## config.mk

```make
export PLATFORM = asap7
export DESIGN_NAME = sar_converter_flat
export DESIGN_NICKNAME = d
export VERILOG_FILES = /design/src/rtl/sar_converter_if.sv /design/src/rtl/sar_converter.sv /design/src/flat_wrapper.sv
export SDC_FILE = /design/constraint.sdc
export NUM_CORES = 1
export LEC_CHECK = 0
export BUFFER_PORTS_ARGS = -buffer_cell BUFx2_ASAP7_75t_R
export CAP_MARGIN = 20
export CORE_UTILIZATION = 40
export CORNER = BC
export DETAILED_ROUTE_END_ITERATION = 7
export GPL_ROUTABILITY_DRIVEN = 1
export PLACE_DENSITY = 0.63
export SYNTH_ARGS = -nofsm -noshare
export SYNTH_HDL_FRONTEND = slang
export SYNTH_SLANG_ARGS = --single-unit
```

## constraint.sdc

```tcl
# times in ps, capacitances in fF
create_clock -name clock -period 158 [get_ports clock]
set_input_delay 23.7 -clock clock [delete_from_list [all_inputs] [get_ports clock]]
set_output_delay 23.7 -clock clock [all_outputs]
set_load 1 [all_outputs]
```

## src/rtl/sar_converter_if.sv

```systemverilog
// Handshake and DAC/comparator bundle for the successive-approximation converter.
// The converter uses the slave modport; the consumer/analog side uses master.
interface sar_converter_if;
  logic       soc;
  logic       eoc;
  logic [7:0] x;
  logic [7:0] dac;
  logic       cmp;

  modport master (
    output soc,
    output cmp,
    input  eoc,
    input  x,
    input  dac
  );

  modport slave (
    input  soc,
    input  cmp,
    output eoc,
    output x,
    output dac
  );
endinterface

```

## src/rtl/sar_converter.sv

```systemverilog
// 8-bit successive-approximation controller with soc/eoc handshake.
// Define SAR_MAJORITY_EN for a 3-sample majority vote on cmp (dwell grows by 2).
module sar_converter #(
  parameter int unsigned SETTLE = 2
) (
  input logic           clock,
  input logic           reset_,
  sar_converter_if.slave bus
);

`ifdef SAR_MAJORITY_EN
  localparam int unsigned DWELL = SETTLE + 2;
`else
  localparam int unsigned DWELL = SETTLE;
`endif
  localparam logic [4:0] CntLoad = 5'(DWELL - 1);

  localparam logic [1:0] StIdle  = 2'd0;
  localparam logic [1:0] StAck   = 2'd1;
  localparam logic [1:0] StTrial = 2'd2;

  logic [1:0] state_q, state_d;
  logic       eoc_q, eoc_d;
  logic [7:0] x_q, x_d;
  logic [7:0] dac_q, dac_d;
  logic [2:0] idx_q, idx_d;
  logic [4:0] cnt_q, cnt_d;
  logic [7:0] code;
  logic       decision;

`ifdef SAR_MAJORITY_EN
  // Two registered samples from the edges before the decision edge, plus the live one.
  logic [1:0] samp_q;

  always_ff @(posedge clock or negedge reset_) begin
    if (!reset_) begin
      samp_q <= '0;
    end else if (state_q == StTrial && cnt_q <= 5'd2) begin
      samp_q <= {samp_q[0], bus.cmp};
    end
  end

  assign decision = (samp_q[1] & samp_q[0]) | (samp_q[1] & bus.cmp) | (samp_q[0] & bus.cmp);
`else
  assign decision = bus.cmp;
`endif

  always_comb begin
    state_d = state_q;
    eoc_d   = eoc_q;
    x_d     = x_q;
    dac_d   = dac_q;
    idx_d   = idx_q;
    cnt_d   = cnt_q;
    code    = dac_q;
    case (state_q)
      StIdle: begin
        if (bus.soc) begin
          eoc_d   = 1'b0;
          state_d = StAck;
        end
      end
      StAck: begin
        if (!bus.soc) begin
          dac_d   = 8'h80;
          idx_d   = 3'd7;
          cnt_d   = CntLoad;
          state_d = StTrial;
        end
      end
      StTrial: begin
        if (cnt_q != 5'd0) begin
          cnt_d = cnt_q - 5'd1;
        end else begin
          if (!decision) begin
            code[idx_q] = 1'b0;
          end
          if (idx_q != 3'd0) begin
            code[idx_q - 3'd1] = 1'b1;
            idx_d = idx_q - 3'd1;
            cnt_d = CntLoad;
            dac_d = code;
          end else begin
            x_d     = code;
            dac_d   = 8'h00;
            eoc_d   = 1'b1;
            state_d = StIdle;
          end
        end
      end
      default: begin
        eoc_d   = 1'b1;
        dac_d   = 8'h00;
        state_d = StIdle;
      end
    endcase
  end

  always_ff @(posedge clock or negedge reset_) begin
    if (!reset_) begin
      state_q <= StIdle;
      eoc_q   <= 1'b1;
      x_q     <= 8'h00;
      dac_q   <= 8'h00;
      idx_q   <= 3'd7;
      cnt_q   <= 5'd0;
    end else begin
      state_q <= state_d;
      eoc_q   <= eoc_d;
      x_q     <= x_d;
      dac_q   <= dac_d;
      idx_q   <= idx_d;
      cnt_q   <= cnt_d;
    end
  end

  assign bus.eoc = eoc_q;
  assign bus.x   = x_q;
  assign bus.dac = dac_q;

endmodule

```

## src/flat_wrapper.sv

```systemverilog
// flat-port wrapper written by rule: the top's interface ports become plain ports
module sar_converter_flat 
#(
  parameter int unsigned SETTLE = 2
)
  (clock, reset_, bus_soc, bus_cmp, bus_eoc, bus_x, bus_dac);
  sar_converter_if bus_i ();
  input logic clock;
  input logic reset_;
  input wire logic [$bits(bus_i.soc)-1:0] bus_soc;
  input wire logic [$bits(bus_i.cmp)-1:0] bus_cmp;
  output wire logic [$bits(bus_i.eoc)-1:0] bus_eoc;
  output wire logic [$bits(bus_i.x)-1:0] bus_x;
  output wire logic [$bits(bus_i.dac)-1:0] bus_dac;
  assign bus_i.soc = bus_soc;
  assign bus_i.cmp = bus_cmp;
  assign bus_eoc = bus_i.eoc;
  assign bus_x = bus_i.x;
  assign bus_dac = bus_i.dac;
  sar_converter #(.SETTLE(SETTLE)) u_core (.clock(clock), .reset_(reset_), .bus(bus_i));
endmodule
```

==> results of run 1 <==
[worst max-delay path: stages (launching register included)]
cell	delay [ps]
DFFASRHQNx1	49
AND5x2	39
AND4x2	34
AND3x1	21
AO21x2	13
[state kept, by name, summed over array words and instances (netlist names)]
| register | flops |
|---|---|
| u_core.bus.eoc | 1 |
| u_core.bus.x | 8 |
| u_core.idx_q | 3 |
| u_core.cnt_q | 5 |
| u_core.state_q | 2 |
| u_core.bus.dac | 8 |
[power by group]
group	internal, W	leakage [nW]	switching, W
clock	0.0000693	0.359	0.0000799
sequential	0.000389	3.00	0.0000714
combinational	0.000585	12.1	0.000523
total	0.00104	15.4	0.000674
[layout make-up]
| type | count | area (um2) |
|---|---|---|
| clock buffer | 4 | 0.452 |
| fill | 280 | 24.2 |
| inverter | 28 | 1.31 |
| multi-input combinational | 93 | 10.2 |
| sequential | 27 | 10.2 |
| tap | 54 | 1.57 |
| tie | 27 | 1.18 |
| timing repair buffer | 53 | 4.74 |
[per-stage QoR]
stage                     util (%)  instance area (um2)  hold slack (ps)  cells
final                         55.2                 29.7             1.42    286
after global routing          55.2                 29.7            0.340    286
after CTS                     54.4                 29.3            0.889    283
after detailed placement      52.0                 28.0             38.5    274
after global placement        52.0                 28.0             38.5    274
after floorplan                  -                 23.5            -2.09    183
[per-layer routing]
layer / routed length, um / up-vias / GRT usage (%)
M1: - / 658 / -
M2: 160 / 979 / 14.2
M3: 235 / 91 / 13.9
M4: 38 / 16 / 1.71
M5: 12 / 0 / 2.03
M6: 0 / 0 / 0
M7: 0 / - / 0
[cell families (layout without fill, tap and decap cells)]
group | count (synthesis) | count (layout) | share of synthesized area, %
AOI/OAI and AO/OA | 51 | 51 | 25.3
DFF | 27 | 27 | 46.1
buffers and inverters | 36 | 85 | 9.52
other | 1 | 27 | 0.197
and+or+nand+nor | 42 | 42 | 18.8
[repair_timing]
action                                  4_1_cts  5_1_grt
pin swaps                                    12        5
endpoints found under the hold margin        23        0
resized for setup                             7        4
hold buffers                                  1        0
endpoints found under the setup margin       19       20
setup buffers                                 4        4
[worst paths after layout]
check                                       start                 to  cells past startpoint
max in group asynchronous                  reset_    u_core.idx_q[2]                      2
worst min register to register  u_core.bus.dac[7]  u_core.bus.dac[7]                      1
worst max-delay path              u_core.cnt_q[2]    u_core.bus.x[6]                      4
worst min-delay path                      bus_soc  u_core.state_q[0]                      2
worst max register to register    u_core.cnt_q[2]    u_core.bus.x[6]                      4
min in group asynchronous                  reset_    u_core.cnt_q[4]                      2
[layout by cell type, fill, tap and decap left out, types with 5 or more instances in the layout]
| master | synthesis | layout |
|---|---|---|
| BUFx6f | 3 | 7 |
| INVx1 | 27 | 26 |
| OR3x1 | 5 | 5 |
| BUFx3 | 1 | 25 |
| TIEHIx1 | 1 | 27 |
| AND3x1 | 6 | 6 |
| AO21x1 | 15 | 15 |
| NAND2x1 | 9 | 8 |
| BUFx2 | 4 | 24 |
| DFFASRHQNx1 | 27 | 27 |
| OA21x2 | 10 | 10 |
| AND2x2 | 5 | 5 |
==> flow_summary_export.csv, run 1 <==
group,metric,value,unit
placed_design,gp_congestion,0.540,
sta,finalHoldViolations,0,
sta,setup_ws,-9.05,ps
clock_network,tritoncts,"built",
finish,fin_nets,237,
drt,postRouteWirelength,447,um
synth,synthDistinctLibCells,31,
pwr,p_total,0.00172,W
worst_setup_path,cp-end-kind,"flop",
drt,first_pass_iters,3,
sta,slew_headroom,70.2,%
floorplan,start_util,41.2,%
worst_setup_path,reg2reg_slack,-9,ps
finish,area_growth,33.9,%
worst_setup_path,critPathKind,"flop to flop",
sta,setup_violations,16,
drt,ant_nets,0,
placed_design,hpwl,339,um
drt,wl_per_cell,1.56,um
drt,viasPerCell,6.10,
drt,num_vias,1744,
hold_path,hold_class,"primary input to flop",
sta,tightest_slew,95.4,ps
synth,yosysTopAreaCell,"DFFASRHQNx1",
synth,synth_seq_cells,27,
sta,setup-tns-final,-87.5,ps
floorplan,die_w,9.45,um
global_routing,overflow,0,
sta,fin_crit,167,ps
worst_setup_path,crit_arrival,194,ps
drt,dr.first_iter.drc_count,30,
placed_design,portBuffers,20,
finish,antennaDiodeCount,0,
run_status,violations,"negative setup slack",
clock_network,clock_sinks,27,
floorplan,dieArea,89.3,um2
clock_network,numCtsBuffers,3,
sta,fin_skew,5.48,ps
sta,finalCritPeriodShare,106,%
pwr,p_leak,15.4,nW
clock_network,cts-root-buf,"BUFx2",
synth,synthFlopType,"DFFASRHQNx1",
synth,ys_async_sr_fraction,100,%
synth,synth_seq_area_share,46.1,%
global_routing,grt_max_degree,28,
floorplan,fp.coreArea,53.9,um2
pwr,ir_drop,11.4,mV
global_routing,grt_first_pass_wirelength,752,um
sta,grt_setup_unrepaired,"yes",
synth,netlist_instances,157,
clock_network,clock_path_buffers,2,
synth,yosys_warnings,1,
worst_setup_path,cp_max_fo,7,
clock_network,h-tree-depth,1,
clock_network,path_clk_slew,33,ps
sta,slew_violations,0,
drt,drc,0,
synth,synthTopCellsByCount,"27 x DFFASRHQNx1, 27 x INVx1, 15 x AO21x1, 10 x OA21x2, 9 x NAND2x1",
finish,drive_gt1_share,40.1,%
synth,synth_area,22.2,um2
flow_run,maxCapViolCount,0,
placed_design,dp_worst_setup_slack,-7.30,ps
worst_setup_path,critPathLaunchType,"flop",
run_status,run_status,"finished with violations",
worst_setup_path,required,185,ps
synth,synth_top_area_share,46.1,%
pwr,powerDensity,57700,mW/mm2
sta,fmax,5.99,GHz
global_routing,grt_pass1_vias,1653,
synth,syn_avg_cell_area,0.141,um2
global_routing,track_usage,6.58,%
synth,synth.area.top_cells,"DFFASRHQNx1 46%, AO21x1 5.9%, INVx1 5.3%",
floorplan,io-pin-count,21,
clock_network,clk_latency,40,ps
floorplan,std_cell_rows,27,
floorplan,fp.dieH,9.45,um
(Power assumes the default switching activity.)
==> run 2, diff against run 1 <==
--- a/config.mk
+++ b/config.mk
@@ -5,6 +5,7 @@
 export SDC_FILE = /design/constraint.sdc
 export NUM_CORES = 1
 export LEC_CHECK = 0
+export ABC_AREA = 1
 export BUFFER_PORTS_ARGS = -buffer_cell BUFx2_ASAP7_75t_R
 export CAP_MARGIN = 20
 export CORE_UTILIZATION = 40
==> flow_summary_export.csv, run 2 <==
group,metric,value,unit
clock_network,cts-root-buf,"BUFx2",
worst_setup_path,worst-path-buf-inv,1,
flow_run,maxCapViolCount,0,
placed_design,gp_congestion,0.527,
hold_path,hold_class,"primary input to async pin",
drt,num_vias,1693,
sta,setup_violations,24,
sta,finalHoldViolations,0,
sta,setup_ws,-6.44,ps
finish,n_fill_cell,349,
drt,dr.first_iter.drc_count,11,
sta,setup-tns-final,-90.6,ps
placed_design,portBuffers,20,
worst_setup_path,critPathLaunchType,"flop",
worst_setup_path,cp_max_fo,12,
finish,final_common_cell,"BUFx3",
pwr,p_leak,18.1,nW
pwr,powerDensity,55400,mW/mm2
synth,synthSimpleGateAreaFrac,25.9,%
drt,postRouteWirelength,408,um
worst_setup_path,critPathKind,"flop to flop",
clock_network,tritoncts,"built",
synth,yosysTopAreaCell,"DFFASRHQNx1",
floorplan,io-pin-count,21,
sta,finalCritPeriodShare,104,%
synth,synth_xor_area_share,0.654,%
clock_network,clock_path_buffers,2,
clock_network,h-tree-depth,1,
worst_setup_path,crit_chain,"NAND2x2 -> NOR2x2 -> NAND2x1 -> NOR2x2 -> BUFx6f -> NOR2x1 -> AO21x1",
floorplan,die_w,9.83,um
synth,synthTopCellsByCount,"27 x DFFASRHQNx1, 27 x INVx1, 24 x NOR2x1, 20 x OAI21x1, 19 x NAND2x1",
sta,fin_crit,164,ps
worst_setup_path,crit_arrival,191,ps
clock_network,numCtsBuffers,3,
floorplan,fp.coreArea,58.8,um2
drt,viasPerCell,5.15,
sta,slew_headroom,71.2,%
floorplan,std_cell_rows,28,
worst_setup_path,crit_family,"simple AND/OR/NAND/NOR gates",
finish,fin_nets,278,
run_status,violations,"negative setup slack",
synth,synth_area,24.5,um2
global_routing,grt_first_pass_wirelength,717,um
clock_network,clock_sinks,27,
synth,yosys_warnings,1,
synth,syn_avg_cell_area,0.138,um2
worst_setup_path,cp-end-kind,"flop",
finish,area_growth,36.9,%
synth,synth_seq_area_share,41.8,%
sta,fin_skew,3.49,ps
drt,wl_per_cell,1.24,um
pwr,p_total,0.00186,W
drt,drc,0,
sta,fmax,6.08,GHz
synth,synth_seq_cells,27,
worst_setup_path,cpMaxStageDelayCell,"DFFASRHQNx1",
worst_setup_path,slowest_delay,53,ps
synth,synth_top_area_share,41.8,%
synth,synthDistinctLibCells,22,
sta,tightest_slew,92.3,ps
worst_setup_path,crit_top_cell,"NOR2x2",
synth,synthFlopType,"DFFASRHQNx1",
synth,synthAdderAreaFrac,0,%
global_routing,overflow,0,
floorplan,start_util,41.7,%
clock_network,path_clk_slew,35,ps
synth,ys_async_sr_fraction,100,%
placed_design,hpwl,333,um
run_status,run_status,"finished with violations",
synth,synth.area.top_cells,"DFFASRHQNx1 42%, OAI21x1 9.5%, NOR2x1 8.6%",
sta,slew_violations,0,
finish,final_cell_mix,"40 x BUFx3, 27 x DFFASRHQNx1, 27 x TIEHIx1",
clock_network,clk_latency,38,ps
sta,hold_ws,3.84,ps
floorplan,dieArea,96.6,um2
synth,synth_comb_area_leader,"simple AND/OR/NAND/NOR gates",
drt,ant_nets,0,
sta,grt_setup_unrepaired,"yes",
global_routing,grt_pass1_vias,1612,
pwr,ir_drop,11.3,mV
synth,netlist_instances,178,
finish,antennaDiodeCount,0,
worst_setup_path,required,184,ps
global_routing,grt_max_degree,28,
synth,synth_compound_area_share,22.7,%
drt,first_pass_iters,3,
floorplan,fp.dieH,9.83,um
finish,drive_gt1_share,41.8,%
global_routing,track_usage,5.65,%
-- run 2: changes by cell type after synthesis, moves of 5 or more --
cell / before / now
NOR2x1: 3 / 24
OAI21x1: 4 / 20
NAND2x1: 9 / 19
AOI21x1: 3 / 11
AO21x1: 15 / 8
NOR2x2: 1 / 8
AND3x1: 6 / 1
OR3x1: 5 / 0
-- run 2: layout make-up --
cell class	count	area, um2	share of cell area (%)
Tap cell	56	1.63	4.87
Clock buffer	4	0.452	1.35
Sequential cell	27	10.2	30.5
Multi-Input combinational cell	114	12.5	37.2
Inverter	32	1.53	4.56
Tie cell	27	1.18	3.52
Timing Repair Buffer	69	6.05	18.0
-- run 2: logic make-up after synthesis --
family | count (synthesis)
compound gates | 51
xor+xnor | 1
buf+inv | 36
flops | 27
other cells | 1
simple gates | 62
-- run 2: final timing paths --
kind	startpoint	endpoint	slack, ps	cells after the start
setup reg to reg	u_core.cnt_q[0]	u_core.bus.x[6]	-6	7
hold / removal	reset_	u_core.bus.x[7]	4	2
max in group asynchronous	reset_	u_core.idx_q[2]	107	2
min in group clock	bus_soc	u_core.state_q[0]	9	3
setup / recovery	u_core.cnt_q[0]	u_core.bus.x[6]	-6	7
hold reg to reg	u_core.bus.eoc	u_core.bus.eoc	40	1
-- run 2: power by group --
group | internal, W | leakage (nW) | switching (W)
Sequential | 0.000383 | 2.98 | 0.0000725
Combinational | 0.000587 | 14.7 | 0.000668
Clock | 0.0000694 | 0.359 | 0.0000797
Total | 0.00104 | 18.1 | 0.000820
-- run 2: repair_timing --
action / CTS / global route
gates resized for setup: 9 / 1
endpoints found under the setup margin: 26 / 26
setup buffers: 9 / 1
pin swaps: 6 / 3
gates cloned: 1 / 0
hold endpoints to repair: 24 / 0
hold buffers: 2 / 0
-- run 2: through the flow --
| stage | std cells | instance area [um2] | setup slack [ps] | utilization [%] |
|---|---|---|---|---|
| 2_1_floorplan | 204 | 25.6 | -35.1 | - |
| 3_3_place_gp | 312 | 31.5 | -3.35 | 53.6 |
| 3_5_place_dp | 312 | 31.5 | -4.49 | 53.6 |
| 4_1_cts | 328 | 33.4 | -5.83 | 56.8 |
| 5_1_grt | 329 | 33.5 | -12.0 | 57.1 |
| 6_report | 329 | 33.5 | -6.44 | 57.1 |
-- run 2: layer usage --
metal  up-vias  GRT usage, %  wire [um]
M7           -             0          0
M6           0             0          0
M5           0          1.99         13
M4          13          1.08         19
M3          44          11.6        209
M2         921          12.9        166
M1         715             -          -
